### src/rtl/power_sequencer_n_if.sv
// Request, power-good and status bundle for the N-rail power sequencer.
// The master drives the requests and pgood; the slave is the sequencer.
interface power_sequencer_n_if #(
  parameter int NUM_RAILS = 8
);
  logic                 power_up;
  logic                 power_down;
  logic [NUM_RAILS-1:0] pgood;
  logic [NUM_RAILS-1:0] rail_en;
  logic                 sequence_complete;
  logic                 busy;
  logic                 fault;
  logic [7:0]           fault_rail;

  modport master (
    output power_up, power_down, pgood,
    input  rail_en, sequence_complete, busy, fault, fault_rail
  );

  modport slave (
    input  power_up, power_down, pgood,
    output rail_en, sequence_complete, busy, fault, fault_rail
  );
endinterface

### src/rtl/power_sequencer_n.sv
// N-rail power sequencer: ordered power-up with pgood confirmation, reverse power-down.
// Define PGOOD_MONITOR_EN to also fault on any power-good loss while ON.
module power_sequencer_n #(
  parameter int NUM_RAILS = 8,
  parameter int CNT_W = 32,
  parameter int STEP_DELAY = 1000,
  parameter int PG_TIMEOUT = 10000,
  parameter logic [NUM_RAILS-1:0] ACTIVE_LOW_MASK = '0
) (
  input logic clk,
  input logic reset,
  power_sequencer_n_if.slave bus
);

  localparam logic [2:0] S_OFF       = 3'd0;
  localparam logic [2:0] S_UP_STEP   = 3'd1;
  localparam logic [2:0] S_UP_PG     = 3'd2;
  localparam logic [2:0] S_ON        = 3'd3;
  localparam logic [2:0] S_DOWN_STEP = 3'd4;
  localparam logic [2:0] S_OFF_DONE  = 3'd5;
  localparam logic [2:0] S_FAULT     = 3'd6;

  localparam logic [7:0] LAST = 8'(NUM_RAILS - 1);
  localparam logic [CNT_W-1:0] STEP_LD = CNT_W'(STEP_DELAY);
  localparam logic [CNT_W-1:0] PG_LD = CNT_W'(PG_TIMEOUT);

  logic [2:0]           state;
  logic [7:0]           idx;
  logic [CNT_W-1:0]     cnt;
  logic [NUM_RAILS-1:0] en;
  logic [NUM_RAILS-1:0] pg_m;
  logic [NUM_RAILS-1:0] pg_s;
  logic                 fault_q;
  logic [7:0]           fault_rail_q;

  logic [NUM_RAILS-1:0] sel;
  logic                 pg_hit;
  logic [7:0]           top_idx;
  logic                 cnt_zero;

  always_comb begin
    sel = '0;
    top_idx = '0;
    for (int i = 0; i < NUM_RAILS; i++) begin
      sel[i] = (idx == 8'(i));
      if (en[i]) top_idx = 8'(i);
    end
    pg_hit = |(pg_s & sel);
    cnt_zero = (cnt == '0);
  end

`ifdef PGOOD_MONITOR_EN
  logic [NUM_RAILS-1:0] bad;
  logic [7:0]           low_bad;

  always_comb begin
    bad = en & ~pg_s;
    low_bad = '0;
    for (int i = NUM_RAILS - 1; i >= 0; i--)
      if (bad[i]) low_bad = 8'(i);
  end
`endif

  always_ff @(posedge clk) begin
    if (reset) begin
      state <= S_OFF;
      idx <= '0;
      cnt <= '0;
      en <= '0;
      pg_m <= '0;
      pg_s <= '0;
      fault_q <= 1'b0;
      fault_rail_q <= '0;
    end else begin
      pg_m <= bus.pgood;
      pg_s <= pg_m;
      unique case (state)
        S_OFF: begin
          en <= '0;
          if (!bus.power_down && bus.power_up) begin
            state <= S_UP_STEP;
            idx <= '0;
            cnt <= STEP_LD;
          end
        end
        S_UP_STEP, S_UP_PG: begin
          // Abort unwinds only the rails already switched on.
          if (bus.power_down) begin
            cnt <= STEP_LD;
            if (en == '0) begin
              state <= S_OFF_DONE;
            end else begin
              state <= S_DOWN_STEP;
              idx <= top_idx;
            end
          end else if (state == S_UP_STEP) begin
            if (!cnt_zero) begin
              cnt <= cnt - CNT_W'(1);
            end else begin
              en <= en | sel;
              cnt <= PG_LD;
              state <= S_UP_PG;
            end
          end else if (pg_hit) begin
            if (idx == LAST) begin
              state <= S_ON;
            end else begin
              idx <= idx + 8'd1;
              cnt <= STEP_LD;
              state <= S_UP_STEP;
            end
          end else if (cnt_zero) begin
            state <= S_FAULT;
            en <= '0;
            fault_q <= 1'b1;
            fault_rail_q <= idx;
          end else begin
            cnt <= cnt - CNT_W'(1);
          end
        end
        S_ON: begin
`ifdef PGOOD_MONITOR_EN
          if (|bad) begin
            state <= S_FAULT;
            en <= '0;
            fault_q <= 1'b1;
            fault_rail_q <= low_bad;
          end else
`endif
          if (bus.power_down) begin
            state <= S_DOWN_STEP;
            idx <= LAST;
            cnt <= STEP_LD;
          end
        end
        S_DOWN_STEP: begin
          if (!cnt_zero) begin
            cnt <= cnt - CNT_W'(1);
          end else begin
            en <= en & ~sel;
            if (idx == '0) begin
              state <= S_OFF_DONE;
            end else begin
              idx <= idx - 8'd1;
              cnt <= STEP_LD;
            end
          end
        end
        S_OFF_DONE: begin
          if (!bus.power_down) state <= S_OFF;
        end
        S_FAULT: begin
          en <= '0;
          if (bus.power_down) begin
            fault_q <= 1'b0;
            state <= S_OFF_DONE;
          end
        end
        default: state <= S_OFF;
      endcase
    end
  end

  assign bus.rail_en = en ^ ACTIVE_LOW_MASK;
  assign bus.sequence_complete = (state == S_ON) || (state == S_OFF_DONE);
  assign bus.busy = (state == S_UP_STEP) || (state == S_UP_PG) ||
                    (state == S_DOWN_STEP);
  assign bus.fault = fault_q;
  assign bus.fault_rail = fault_rail_q;

endmodule
### src/flat_wrapper.sv
// flat-port wrapper written by rule: the top's interface ports become plain ports
module power_sequencer_n_flat 
#(
  parameter int NUM_RAILS = 8,
  parameter int CNT_W = 32,
  parameter int STEP_DELAY = 1000,
  parameter int PG_TIMEOUT = 10000,
  parameter logic [NUM_RAILS-1:0] ACTIVE_LOW_MASK = '0
)
  (clk, reset, bus_power_up, bus_power_down, bus_pgood, bus_rail_en, bus_sequence_complete, bus_busy, bus_fault, bus_fault_rail);
  power_sequencer_n_if #(.NUM_RAILS(NUM_RAILS)) bus_i ();
  input logic clk;
  input logic reset;
  input wire logic [$bits(bus_i.power_up)-1:0] bus_power_up;
  input wire logic [$bits(bus_i.power_down)-1:0] bus_power_down;
  input wire logic [$bits(bus_i.pgood)-1:0] bus_pgood;
  output wire logic [$bits(bus_i.rail_en)-1:0] bus_rail_en;
  output wire logic [$bits(bus_i.sequence_complete)-1:0] bus_sequence_complete;
  output wire logic [$bits(bus_i.busy)-1:0] bus_busy;
  output wire logic [$bits(bus_i.fault)-1:0] bus_fault;
  output wire logic [$bits(bus_i.fault_rail)-1:0] bus_fault_rail;
  assign bus_i.power_up = bus_power_up;
  assign bus_i.power_down = bus_power_down;
  assign bus_i.pgood = bus_pgood;
  assign bus_rail_en = bus_i.rail_en;
  assign bus_sequence_complete = bus_i.sequence_complete;
  assign bus_busy = bus_i.busy;
  assign bus_fault = bus_i.fault;
  assign bus_fault_rail = bus_i.fault_rail;
  power_sequencer_n #(.NUM_RAILS(NUM_RAILS), .CNT_W(CNT_W), .STEP_DELAY(STEP_DELAY), .PG_TIMEOUT(PG_TIMEOUT), .ACTIVE_LOW_MASK(ACTIVE_LOW_MASK)) u_core (.clk(clk), .reset(reset), .bus(bus_i));
endmodule
### config.mk
export PLATFORM = ihp-sg13g2
export DESIGN_NAME = power_sequencer_n_flat
export DESIGN_NICKNAME = d
export VERILOG_FILES = /design/src/rtl/power_sequencer_n_if.sv /design/src/rtl/power_sequencer_n.sv /design/src/flat_wrapper.sv
export SDC_FILE = /design/constraint.sdc
export NUM_CORES = 1
export LEC_CHECK = 0
export ABC_AREA = 1
export BUFFER_PORTS_ARGS = -buffer_cell sg13g2_buf_2
export CAP_MARGIN = 20
export CORE_MARGIN = 30
export CORE_UTILIZATION = 50
export DETAILED_ROUTE_END_ITERATION = 10
export PLACE_DENSITY = 0.69
export SETUP_SLACK_MARGIN = 0.4
export SLEW_MARGIN = 10
export SYNTH_ARGS = -nofsm -noshare
export SYNTH_HDL_FRONTEND = slang
export SYNTH_SLANG_ARGS = --single-unit
### constraint.sdc
create_clock -name clk -period 3.2 [get_ports clk]
set_input_delay 0.64 -clock clk [delete_from_list [all_inputs] [get_ports clk]]
set_output_delay 0.64 -clock clk [all_outputs]
set_load 0.005 [all_outputs]
### ihp-sg13g2_excerpts/config.mk
# From ihp-sg13g2/config.mk (excerpt)
# A value set with ?= is a default, which the design's own settings replace.
export DONT_USE_CELLS += \
sg13g2_lgcp_1 \
sg13g2_sighold \
sg13g2_slgcp_1 \
sg13g2_dfrbp_2
export MIN_ROUTING_LAYER    ?= Metal2
export MAX_ROUTING_LAYER    ?= Metal5
### ihp-sg13g2_excerpts/tech.lef
# From ihp-sg13g2/lef/sg13g2_tech.lef (excerpt)
LAYER Metal2
  TYPE ROUTING ;
  DIRECTION VERTICAL ;
  PITCH 0.48 ;
  WIDTH 0.20 ;
END Metal2
LAYER Metal3
  TYPE ROUTING ;
  DIRECTION HORIZONTAL ;
  PITCH 0.42 ;
  WIDTH 0.20 ;
END Metal3
LAYER Metal4
  TYPE ROUTING ;
  DIRECTION VERTICAL ;
  PITCH 0.48 ;
  WIDTH 0.20 ;
END Metal4
LAYER Metal5
  TYPE ROUTING ;
  DIRECTION HORIZONTAL ;
  PITCH 0.42 ;
  WIDTH 0.20 ;
END Metal5
# From ihp-sg13g2/lef/sg13g2_stdcell.lef (excerpt)
SITE CoreSite
  CLASS CORE ;
  SIZE 0.48 BY 3.78 ;
END CoreSite
### ihp-sg13g2_excerpts/setRC.tcl
# From ihp-sg13g2/setRC.tcl (excerpt)
# kohm/um and pF/um, for estimates until the routed wires are extracted.
set_layer_rc -layer Metal2 -resistance 2.53519E-03 -capacitance 1.69121E-04
set_layer_rc -layer Metal3 -resistance 1.54329E-03 -capacitance 1.82832E-04
set_layer_rc -layer Metal4 -resistance 6.31424E-04 -capacitance 1.66454E-04
set_layer_rc -layer Metal5 -resistance 6.84051E-04 -capacitance 8.57431E-05
set_wire_rc -signal -resistance 2.07259E-03 -capacitance 1.73072E-04
set_wire_rc -clock -resistance 2.48603E-03 -capacitance 1.44812E-04
### ihp-sg13g2_excerpts/cells.lib
/* Excerpt of the cell library that the flow read, with its values unchanged. It holds, for a
   selection of cell families, the type with the most total area after synthesis (run 1). It also
   covers part of the worst setup path after synthesis (run 1). Some of that path's arcs have their
   delay table, with only the index points near the path's slews and loads. Other cells, attributes
   and tables are omitted. */
/* ihp-sg13g2/lib/sg13g2_stdcell_typ_1p20V_25C.lib */
library (sg13g2_stdcell_typ_1p20V_25C) {
  delay_model : table_lookup;
  capacitive_load_unit (1,pf);
  leakage_power_unit : "1pW";
  time_unit : "1ns";
  voltage_unit : "1V";
  nom_temperature : 25;
  nom_voltage : 1.2;
  operating_conditions (sg13g2_stdcell_typ_1p20V_25C) {
    process : 1;
    temperature : 25;
    voltage : 1.2;
  }
  lu_table_template (TIMING_DELAY_7x7ds1) {
    variable_1 : input_net_transition;
    variable_2 : total_output_net_capacitance;
  }
  cell (sg13g2_a21oi_1) {
    area : 9.072;
    cell_leakage_power : 114.477;
    pin (Y) {
      direction : "output";
      function : "!((A1*A2)+B1)";
      timing () {
        related_pin : "A1";
        timing_sense : negative_unate;
        timing_type : combinational;
        cell_rise (TIMING_DELAY_7x7ds1) {
          index_1 ("0.0186, 0.0966, 0.174");
          index_2 ("0.001, 0.0234");
          values ( \
            "0.0469102, 0.178703", \
            "0.0726478, 0.211162", \
            "0.0867366, 0.238452" \
          );
        }
      }
    }
    pin (A1) {
      direction : "input";
      capacitance : 0.00301392;
    }
    pin (A2) {
      direction : "input";
      capacitance : 0.00304949;
    }
    pin (B1) {
      direction : "input";
      capacitance : 0.00287829;
    }
  }
  cell (sg13g2_buf_8) {
    area : 23.5872;
    pin (X) {
      direction : "output";
      function : "A";
      timing () {
        related_pin : "A";
        timing_sense : positive_unate;
        timing_type : combinational;
        cell_rise (TIMING_DELAY_7x7ds1) {
          index_1 ("0.0186, 0.0966, 0.174");
          index_2 ("0.001, 0.1872, 0.312");
          values ( \
            "0.0558704, 0.128711, 0.172578", \
            "0.0936785, 0.167695, 0.211413", \
            "0.118276, 0.194256, 0.23788" \
          );
        }
      }
    }
    pin (A) {
      direction : "input";
      capacitance : 0.00856578;
    }
  }
  cell (sg13g2_dfrbpq_1) {
    area : 48.9888;
    cell_leakage_power : 510.516;
    pin (Q) {
      direction : "output";
      function : "IQ";
      timing () {
        related_pin : "CLK";
        timing_sense : non_unate;
        timing_type : rising_edge;
        cell_fall (TIMING_DELAY_7x7ds1) {
          index_1 ("0.0186, 0.0966, 0.174");
          index_2 ("0.001, 0.0234");
          values ( \
            "0.154285, 0.209118", \
            "0.191894, 0.246853", \
            "0.217177, 0.272107" \
          );
        }
      }
    }
    pin (CLK) {
      direction : "input";
      capacitance : 0.00276968;
    }
    pin (D) {
      direction : "input";
      capacitance : 0.00141962;
    }
    pin (RESET_B) {
      direction : "input";
      capacitance : 0.00508666;
    }
    ff (IQ,IQN) {
      clear : "RESET_B'";
      clocked_on : "CLK";
      next_state : "D";
    }
  }
  cell (sg13g2_nand2_1) {
    area : 7.2576;
    cell_leakage_power : 81.2456;
    pin (Y) {
      direction : "output";
      function : "!(A*B)";
    }
    pin (A) {
      direction : "input";
      capacitance : 0.00288593;
    }
    pin (B) {
      direction : "input";
      capacitance : 0.00297812;
    }
  }
  cell (sg13g2_nand4_1) {
    area : 10.8864;
    pin (Y) {
      direction : "output";
      function : "!(A*B*C*D)";
      timing () {
        related_pin : "A";
        timing_sense : negative_unate;
        timing_type : combinational;
        cell_fall (TIMING_DELAY_7x7ds1) {
          index_1 ("0.0186, 0.0966, 0.174, 0.3294");
          index_2 ("0.001, 0.0234");
          values ( \
            "0.0571422, 0.23621", \
            "0.0832838, 0.269501", \
            "0.101703, 0.302745", \
            "0.128065, 0.362824" \
          );
        }
      }
    }
    pin (A) {
      direction : "input";
      capacitance : 0.00287103;
    }
    pin (B) {
      direction : "input";
      capacitance : 0.00301034;
    }
    pin (C) {
      direction : "input";
      capacitance : 0.00302907;
    }
    pin (D) {
      direction : "input";
      capacitance : 0.00299934;
    }
  }
  cell (sg13g2_nor2_1) {
    area : 7.2576;
    cell_leakage_power : 82.9235;
    pin (Y) {
      direction : "output";
      function : "!(A+B)";
    }
    pin (A) {
      direction : "input";
      capacitance : 0.00304068;
    }
    pin (B) {
      direction : "input";
      capacitance : 0.00291906;
    }
  }
  cell (sg13g2_nor3_2) {
    area : 16.3296;
    pin (Y) {
      direction : "output";
      function : "!(A+B+C)";
      timing () {
        related_pin : "C";
        timing_sense : negative_unate;
        timing_type : combinational;
        cell_rise (TIMING_DELAY_7x7ds1) {
          index_1 ("0.0186, 0.0966, 0.174, 0.3294");
          index_2 ("0.001, 0.0468, 0.078");
          values ( \
            "0.0462979, 0.253526, 0.390759", \
            "0.0695274, 0.282839, 0.420789", \
            "0.0837911, 0.313448, 0.451341", \
            "0.103388, 0.372808, 0.514885" \
          );
        }
      }
    }
    pin (A) {
      direction : "input";
      capacitance : 0.00575969;
    }
    pin (B) {
      direction : "input";
      capacitance : 0.0057518;
    }
    pin (C) {
      direction : "input";
      capacitance : 0.00557185;
    }
  }
}
## Use of the excerpt's cells after synthesis (run 1)

Cells by type:

| library cell | number | area of all instances (µm²) |
|---|---|---|
| dfrbpq_1 | 76 | 3,723.1 |
| nand2_1 | 121 | 878.2 |
| nor2_1 | 67 | 486.3 |
| a21oi_1 | 52 | 471.7 |
| buf_8 | 4 | 94.3 |
| nor3_2 | 4 | 65.3 |
| nand4_1 | 5 | 54.4 |
| types not in the excerpt (19) | 267 | 2,347.4 |
| total | 596 | 8,120.8 |

## Worst setup path after synthesis (run 1), arc by arc

No wires, ideal clock.

- Path type: register to register
- Clock arrival at the launching flip-flop: 0.0000 ns

Arcs:

| library cell | timing arc | edge in and out | slew at the input (ns) | fanout | load (pF) | cell delay (ns) | output arrival (ns) |
|---|---|---|---|---|---|---|---|
| dfrbpq_1 | CLK->Q | rise->fall | 0.0000 | 4 | 0.0140 | 0.1771 | 0.1771 |
| nor2_2 | A->Y | fall->rise | 0.0518 | 4 | 0.0123 | 0.0846 | 0.2617 |
| nand4_1 | A->Y | rise->fall | 0.0717 | 4 | 0.0165 | 0.2021 | 0.4637 |
| nor3_2 | C->Y | fall->rise | 0.2146 | 4 | 0.0132 | 0.1529 | 0.6167 |
| nand4_1 | A->Y | rise->fall | 0.1434 | 4 | 0.0136 | 0.2046 | 0.8213 |
| nor3_2 | C->Y | fall->rise | 0.1943 | 7 | 0.0236 | 0.2020 | 1.0233 |
| nand4_1 | A->Y | rise->fall | 0.1992 | 1 | 0.0036 | 0.1294 | 1.1527 |
| buf_4 | A->X | fall->fall | 0.1046 | 5 | 0.0168 | 0.1135 | 1.2663 |
| nor3_2 | C->Y | fall->rise | 0.0307 | 5 | 0.0151 | 0.1142 | 1.3804 |
| nand3_1 | A->Y | rise->fall | 0.1316 | 1 | 0.0036 | 0.0945 | 1.4750 |
| buf_4 | A->X | fall->fall | 0.0730 | 9 | 0.0254 | 0.1056 | 1.5806 |
| nand3_1 | B->Y | fall->rise | 0.0357 | 2 | 0.0114 | 0.0666 | 1.6472 |
| buf_8 | A->X | rise->rise | 0.0715 | 10 | 0.0351 | 0.0950 | 1.7422 |
| buf_8 | A->X | rise->rise | 0.0331 | 10 | 0.0293 | 0.0740 | 1.8162 |
| nand2_1 | A->Y | rise->fall | 0.0286 | 1 | 0.0030 | 0.0419 | 1.8581 |
| a21oi_1 | A1->Y | fall->rise | 0.0353 | 1 | 0.0014 | 0.0548 | 1.9129 |

- Arrival: 1.9129 ns
- Required time: 3.0736 ns
- Setup slack: 1.1607 ns

==> results of run 1 <==
[worst register-to-register path, delay by kind of cell (launching register included)]
kind          cells  stage delay [ns]
flops             1             0.21
buf+inv           4             0.49
simple gates     11             1.69
[metrics by stage]
| step | hold WS [ns] | instances | utilization |
|---|---|---|---|
| after floorplan | 0.246 | 671 | - |
| after global placement | 0.249 | 701 | 0.557 |
| after detailed placement | 0.248 | 701 | 0.557 |
| after CTS | 0.254 | 723 | 0.584 |
| after global routing | 0.257 | 730 | 0.588 |
| final | 0.254 | 730 | 0.588 |
[cells by family after synthesis]
kind of cell           synth area share
flip-flops                        0.458
buffers and inverters            0.0807
AO/OA/AOI/OAI                     0.110
AND/OR/NAND/NOR                   0.318
other                          0.000894
XOR/XNOR                         0.0322
[final cells by class]
type                    instances  area share
clock buffers                  17      0.0420
flip-flops and latches         76       0.399
repair buffers                 63      0.0568
clock inverters                 4     0.00233
multi-input cells             426       0.400
tie cells                      76      0.0591
inverters                      68      0.0403
[cells in the final DEF, fill, tap and decap left out]
master / n
a21oi_1: 52
a221oi_1: 3
a22oi_1: 12
and2_1: 4
buf_1: 31
buf_2: 31
buf_4: 1
buf_8: 17
dfrbpq_1: 76
inv_1: 71
inv_4: 1
nand2_1: 121
nand2_2: 5
nand2b_1: 9
nand3_1: 32
nand4_1: 5
nor2_1: 67
nor2_2: 9
nor2b_1: 32
nor3_1: 19
nor3_2: 4
nor4_1: 7
o21ai_1: 27
tiehi: 76
xnor2_1: 16
xor2_1: 2
[power breakdown]
part | internal (W) | total (W) | switching [W]
sequential | 0.00150 | 0.00158 | 0.0000856
clock | 0.000380 | 0.000635 | 0.000255
combinational | 0.000472 | 0.00135 | 0.000882
[what timing repair did]
item                       in CTS  in global routing
setup endpoints to repair       4                 31
setup buffers                   1                  7
resized for setup               0                  0
pin swaps                       1                  3
[how the worst min path moves through the flow]
stage | end
finish | u_core.pg_s[4]$_SDFF_PP0_
global route | u_core.pg_s[5]$_SDFF_PP0_
CTS | u_core.pg_s[0]$_SDFF_PP0_
detailed placement | u_core.pg_s[5]$_SDFF_PP0_
global placement | u_core.pg_s[5]$_SDFF_PP0_
floorplan | u_core.pg_s[0]$_SDFF_PP0_
[layer usage]
metal / share of wire / wire length (um) / up-vias
Metal1: - / - / 2168
Metal2: 0.51 / 7110 / 1724
Metal3: 0.47 / 6600 / 88
Metal4: 0.024 / 337 / 0
Metal5: 0 / 0 / -
[state kept, by name, indices dropped and copies added (netlist names)]
name                   cells
u_core.bus.fault           1
u_core.bus.fault_rail      8
u_core.bus.rail_en         8
u_core.cnt                32
u_core.idx                 8
u_core.pg_m                8
u_core.pg_s                8
u_core.state               3
==> results.yml, run 1 <==
cts:
  clkSlewWorstSetupHoldPaths_ns: 0.04
  clk_path_buf_depth: 2
  clock_latency_ns: 0.34
  ctsHoldBuffers: 0
  cts-root-buf: "buf_4"
  clock_sinks: 76
  htreeDepth: 4
  cts_tree: "done"
  cts_buffers: 17
synthesis:
  post_synth_instance_area_um2: 8120
  syn-instance-count: 596
  synthTopCellsByCount: "121 x nand2_1, 76 x dfrbpq_1, 67 x inv_1, 67 x nor2_1, 52 x a21oi_1"
  synth_area_leaders: "dfrbpq_1 46%, nand2_1 11%, nor2_1 6.0%"
  synth_seq_cells: 76
  synth_top_area_frac: 0.458
  synth_warnings: 1
  synth-main-ff-cell: "dfrbpq_1"
  syn_area_per_cell_um2: 13.6
  yosysMostFrequentCell: "nand2_1"
  yosysUniqueCellTypes: 26
  ys_seq_area_frac: 0.458
  yosysTopAreaCell: "dfrbpq_1"
job:
  maxCapViolations: 0
global_route:
  metal4_usage: 0
  use_metal2: 0.129
  gr-total-overflow: 0
  grt_pass1_vias: 3898
  antenna_found_initial: 0
  busiest_layer: "Metal2"
  grtUsagemetal3: 0.0922
  grt_pass1_wl_um: 23000
  grt_usage: 0.0543
  grt_max_degree: 17
hold_path:
  worstHoldStart: "u_core.pg_m[4]$_SDFF_PP0_"
  whs_path_depth: 1
  hold_class: "reg2reg"
sta:
  period_share: 0.786
  tns_ns: 0
  drv_fanout: 1
  finalSetupViolCount: 0
  final_hold_viol_count: 0
  skew_ns: 0.0116
  max_freq_mhz: 398
  slew_headroom: 0.854
  fin_ws_ns: 0.685
  finalMaxSlewViolations: 0
  tightestPinTransition_ns: 0.367
  rsz0062_at_grt: "no"
  period_minus_slack_ns: 2.52
routing:
  ant_nets: 0
  num_vias: 3980
  drt_wl_total_um: 14100
  route.detailed.drc: 0
  routedWlPerCell_um: 19.2
  dr.pass1.iters: 4
  drtIter0Drc: 214
  avgViaCountPerCell: 5.45
setup_path:
  cp-end-kind: "flop"
  r2r_cells: 15
  critical_path_required_ns: 3.40
  cp.depth: 15
  cp_slowest_cell: "nand4_1"
  cp_top_family: "simple AND/OR/NAND/NOR gates"
  cp.arrival_ns: 2.71
  path_cells: "nor2_2 -> nand4_1 -> nor3_2 -> nand4_1 -> buf_2 -> nor3_2 -> nand4_1 -> nor3_2 -> nand3_1 -> nand3_1 -> buf_8 -> buf_1 -> buf_1 -> nor2b_1 -> nor3_1"
  cpPeakStageDelay_ns: 0.23
  worstSetupPathType: "reg2reg"
  reg2reg_slack_ns: 0.68
  startpoint: "u_core.cnt[0]$_SDFFE_PP0P_"
  worstPathMaxFanout: 8
  startpoint_type: "flop"
  cp-endpoint: "u_core.cnt[0]$_SDFFE_PP0P_"
  rr_endpoint: "u_core.cnt[0]$_SDFFE_PP0P_"
  reg2reg_from: "u_core.cnt[0]$_SDFFE_PP0P_"
  cp_num_buf_inv: 4
cells_and_area:
  layout.nets: 740
  drive_above_1_share: 0.0932
  fillCellCount: 895
  multi_input_area_um2: 3740
  regArea_um2: 3720
  diodes: 0
  finalInstanceArea_um2: 9330
  area_growth_pct: 14.9
placement:
  pre_cts_ws_ns: 0.411
  placed_cell_area_um2: 8840
  port-buffer-count: 30
  gp_congestion: 0.492
  dpl.hpwl_um: 11000
pwr:
  power.density_nw_per_um2: 383
  finalPower_w: 0.00357
  irDropWorstVdd_mv: 6.59
  power_leakage_nw: 442
floorplan:
  io_pins: 31
  core.rowCount: 33
  die_w_um: 187
  core-area_um2: 15900
  die_h_um: 187
  dieArea_um2: 35100
  taps: 0
  start_util: 0.512
run_status:
  violations: "fanout limit"
  run_status: "complete, but fails checks"
Note: power is estimated with default switching activity, not from simulation.
==> run 2: changes to the inputs <==
PLACE_DENSITY = 0.72   (was 0.69)
clock period = 2.3 ns   (was 3.2 ns; I/O delays follow)
==> results.yml, run 2 (same netlist as run 1, synthesis figures left out) <==
run_status:
  run_status: "complete, but fails checks"
  violations: "fanout limit"
sta:
  max_freq_mhz: 527
  period_share: 0.825
  drv_fanout: 1
  fin_ws_ns: 0.403
  skew_ns: 0.00438
  final_hold_viol_count: 0
  finalMaxSlewViolations: 0
  rsz0062_at_grt: "yes"
  finalSetupViolCount: 0
  slew_headroom: 0.875
  tightestPinTransition_ns: 0.313
  period_minus_slack_ns: 1.90
  tns_ns: 0
cells_and_area:
  largest_register_ff_count: 32
  diodes: 0
  top_register: "u_core.cnt"
  final_cell_mix: "90 x nand2_1, 76 x tiehi, 67 x dfrbpq_1, 64 x buf_1, 62 x inv_1"
  layout.nets: 794
  drive_above_1_share: 0.239
  layout_commonest_cell: "nand2_1"
  area_growth_pct: 28.4
setup_path:
  critical_path_required_ns: 2.50
  cpPeakStageDelay_ns: 0.24
  cp_top_family: "simple AND/OR/NAND/NOR gates"
  path_cells: "inv_1 -> nand2_1 -> nand2b_1 -> nor2_2 -> nand2_2 -> nand3_1 -> nor3_2 -> buf_1 -> nand2_2 -> nor3_2 -> nand3_1 -> buf_1 -> nand3_1 -> buf_8 -> buf_16 -> nor2b_1 -> nor3_2"
  worstPathMaxFanout: 5
  cp_slowest_cell: "dfrbpq_1"
  cp_num_buf_inv: 5
  cp.arrival_ns: 2.10
  worstSetupPathType: "reg2reg"
  cp-end-kind: "flop"
  startpoint_type: "flop"
floorplan:
  io_pins: 31
  die_w_um: 187
  start_util: 0.512
  die_h_um: 187
  core.rowCount: 33
  core-area_um2: 15900
  taps: 0
  dieArea_um2: 35100
placement:
  dpl.hpwl_um: 11400
  gp_congestion: 0.504
  pre_cts_ws_ns: 0.00453
  port-buffer-count: 30
job:
  maxCapViolations: 0
routing:
  drt_wl_total_um: 16000
  avgViaCountPerCell: 5.50
  routedWlPerCell_um: 20.4
  ant_nets: 0
  drtIter0Drc: 223
  dr.pass1.iters: 4
  num_vias: 4311
  route.detailed.drc: 0
cts:
  htreeDepth: 4
  cts_tree: "done"
  clkSlewWorstSetupHoldPaths_ns: 0.04
  cts_buffers: 17
  clk_path_buf_depth: 2
  clock_latency_ns: 0.34
  cts-root-buf: "buf_4"
  clock_sinks: 76
pwr:
  power.density_nw_per_um2: 547
  irDropWorstVdd_mv: 12.7
  power_leakage_nw: 392
global_route:
  gr-total-overflow: 0
  grt_usage: 0.0590
  grt_pass1_vias: 4165
  grt_pass1_wl_um: 25000
  grt_max_degree: 17
  antenna_found_initial: 0
hold_path:
  hold_class: "reg2reg"
run 2: worst paths after layout:
path | start | end | slack [ns] | depth (start not counted)
max | u_core.idx[3]$_SDFFE_PP0P_ | u_core.cnt[0]$_SDFFE_PP0P_ | 0.40 | 17
max reg2reg | u_core.idx[3]$_SDFFE_PP0P_ | u_core.cnt[0]$_SDFFE_PP0P_ | 0.40 | 17
min reg2reg | u_core.pg_m[6]$_SDFF_PP0_ | u_core.pg_s[6]$_SDFF_PP0_ | 0.26 | 1
min | u_core.pg_m[6]$_SDFF_PP0_ | u_core.pg_s[6]$_SDFF_PP0_ | 0.26 | 1
run 2: area by class of cell:
cell class | count | area (um^2)
clock buffers | 17 | 392
fillers | 844 | 5440
inverters | 68 | 410
tie cells | 76 | 552
flip-flops and latches | 76 | 3740
clock inverters | 4 | 21.8
multi-input cells | 426 | 4090
repair buffers | 117 | 1220
run 2: worst reg2reg max path, delay by kind of cell (launching register included):
family | cells | stage delay [ns]
simple gates | 12 | 1.01
flops | 1 | 0.24
buf+inv | 5 | 0.50
run 2: timing repair:
item	4_1_cts	5_1_grt
setup buffers	34	21
resized for setup	68	61
setup endpoints to repair	60	61
hold buffers	0	0
pin swaps	24	31
run 2: through the flow:
stage	cells	cell area, um^2	total power [W]	hold slack [ns]	util
after floorplan	671	8720	0.00377	0.246	-
after global placement	708	8930	0.00405	0.250	0.563
after detailed placement	708	8930	0.00409	0.248	0.563
after CTS	763	10000	0.00546	0.258	0.630
after global routing	784	10400	0.00600	0.245	0.657
final	784	10400	0.00570	0.257	0.657
run 2: layer usage:
| metal | global-route usage | wire length [um] |
|---|---|---|
| Metal4 | 0 | 698 |
| Metal2 | 0.145 | 8360 |
| Metal3 | 0.0959 | 6940 |
| Metal5 | 0 | 0 |
run 2: power breakdown:
part / total (W) / switching [W] / internal [W]
clock network: 0.000887 / 0.000358 / 0.000529
registers: 0.00222 / 0.000129 / 0.00209
logic: 0.00259 / 0.00147 / 0.00112
==> run 3: changes to the inputs <==
PLACE_DENSITY = 0.69   (was 0.72)
clock period = 1.8 ns   (was 2.3 ns; I/O delays follow)
==> results.yml, run 3 (same netlist as run 1, synthesis figures left out) <==
run_status:
  run_status: "complete, but fails checks"
  violations: "fanout limit, setup timing"
cts:
  clkSlewWorstSetupHoldPaths_ns: 0.03
  cts_tree: "done"
  clk_path_buf_depth: 2
  clock_sinks: 76
  htreeDepth: 4
  ctsHoldBuffers: 0
  clock_latency_ns: 0.34
  cts-root-buf: "buf_4"
  cts_buffers: 17
floorplan:
  dieArea_um2: 35100
  die_h_um: 187
  taps: 0
  core-area_um2: 15900
  die_w_um: 187
  io_pins: 31
  start_util: 0.512
  core.rowCount: 33
routing:
  drt_wl_total_um: 16700
  avgViaCountPerCell: 5.31
  routedWlPerCell_um: 20.2
  ant_nets: 0
  route.detailed.drc: 0
  drtIter0Drc: 248
  dr.pass1.iters: 4
  num_vias: 4383
setup_path:
  worstSetupPathType: "reg2reg"
  startpoint_type: "flop"
  path_cells: "inv_2 -> nand4_1 -> nor3_2 -> nand4_1 -> nor3_2 -> nand4_1 -> buf_1 -> nor3_2 -> buf_2 -> nand2_2 -> nand2_2 -> buf_2 -> nand2_2 -> buf_1 -> nor2_2 -> nor3_2"
  worstPathMaxFanout: 5
  cp_slowest_cell: "dfrbpq_1"
  critical_path_required_ns: 2.01
  cp-end-kind: "flop"
  cp.arrival_ns: 2.12
  cpMostUsedCell: "nor3_2"
  cpPeakStageDelay_ns: 0.19
global_route:
  metal4_usage: 0.000620
  grt_max_degree: 17
  use_metal2: 0.154
  grt_usage: 0.0616
  antenna_found_initial: 0
  grt_pass1_wl_um: 26000
  grtUsagemetal3: 0.0980
  busiest_layer: "Metal2"
  grt_pass1_vias: 4370
  gr-total-overflow: 0
sta:
  period_minus_slack_ns: 1.91
  final_hold_viol_count: 0
  skew_ns: 0.00726
  drv_fanout: 1
  finalMaxSlewViolations: 0
  rsz0062_at_grt: "yes"
  tightestPinTransition_ns: 0.302
  period_share: 1.06
  slew_headroom: 0.880
  finalSetupViolCount: 48
  max_freq_mhz: 523
  fin_ws_ns: -0.111
cells_and_area:
  diodes: 0
  layout_commonest_cell: "buf_1"
  area_growth_pct: 34.0
  layout.nets: 835
  stdcell_count: 825
  drive_above_1_share: 0.270
  top_register: "u_core.cnt"
  finalInstanceArea_um2: 10900
  final_core_util: 0.686
  largest_register_ff_count: 32
  final_cell_mix: "100 x buf_1, 77 x nand2_1, 76 x tiehi, 71 x dfrbpq_1, 57 x inv_1"
pwr:
  power_leakage_nw: 371
  power.density_nw_per_um2: 708
  irDropWorstVdd_mv: 41.6
job:
  maxCapViolations: 0
placement:
  place_inst: 762
  gp_congestion: 0.504
  dpl.hpwl_um: 11900
  port-buffer-count: 30
  placed_cell_area_um2: 9430
hold_path:
  hold_class: "in2reg"
[run 3: metrics by stage]
step	hold slack (ns)	worst slack, ns	setup TNS (ns)	power [W]
after floorplan	0.246	-0.230	-9.89	0.00482
after global placement	0.248	0.0360	0	0.00561
after detailed placement	0.249	-0.0542	-0.469	0.00567
after CTS	0.150	-0.00785	-0.0251	0.00725
after global routing	0.142	-0.276	-13.28	0.00814
final	0.172	-0.111	-2.69	0.00770
[run 3: final timing paths]
path                                                 start                            to  slack [ns]  depth (start not counted)
worst min register to register   u_core.pg_m[1]$_SDFF_PP0_     u_core.pg_s[1]$_SDFF_PP0_        0.26                          1
worst max register to register  u_core.cnt[4]$_SDFFE_PP0P_  u_core.state[1]$_SDFFE_PP0P_       -0.11                         16
worst max-delay path            u_core.cnt[4]$_SDFFE_PP0P_  u_core.state[1]$_SDFFE_PP0P_       -0.11                         16
worst min-delay path                          bus_pgood[1]     u_core.pg_m[1]$_SDFF_PP0_        0.17                          2
[run 3: cell type report]
class / instances / area [um^2]
clock buffer: 17 / 392
clock inverter: 4 / 21.8
fill: 814 / 4990
inverter: 68 / 412
multi-input combinational: 426 / 4220
sequential: 76 / 3730
tie: 76 / 552
timing repair buffer: 158 / 1550
[run 3: metal layers]
metal	vias up	routed length, um
Metal4	2	611
Metal5	-	2
Metal2	1912	8980
Metal3	108	7080
Metal1	2361	-
[run 3: worst max-delay path: cells and delay by family, from the launching register on]
| kind | cells | cell delay (ns) |
|---|---|---|
| buf+inv | 5 | 0.46 |
| simple gates | 11 | 1.11 |
| flops | 1 | 0.19 |
[run 3: where the power goes]
group	internal (W)	switching, W
Combinational	0.00165	0.00210
Clock	0.000677	0.000469
Sequential	0.00267	0.000136
[run 3: repair_timing]
item,4_1_cts,5_1_grt
pin swaps,27,19
hold endpoints to repair,0,0
resized for setup,88,60
endpoints found under the setup margin,62,62
setup buffers,29,13
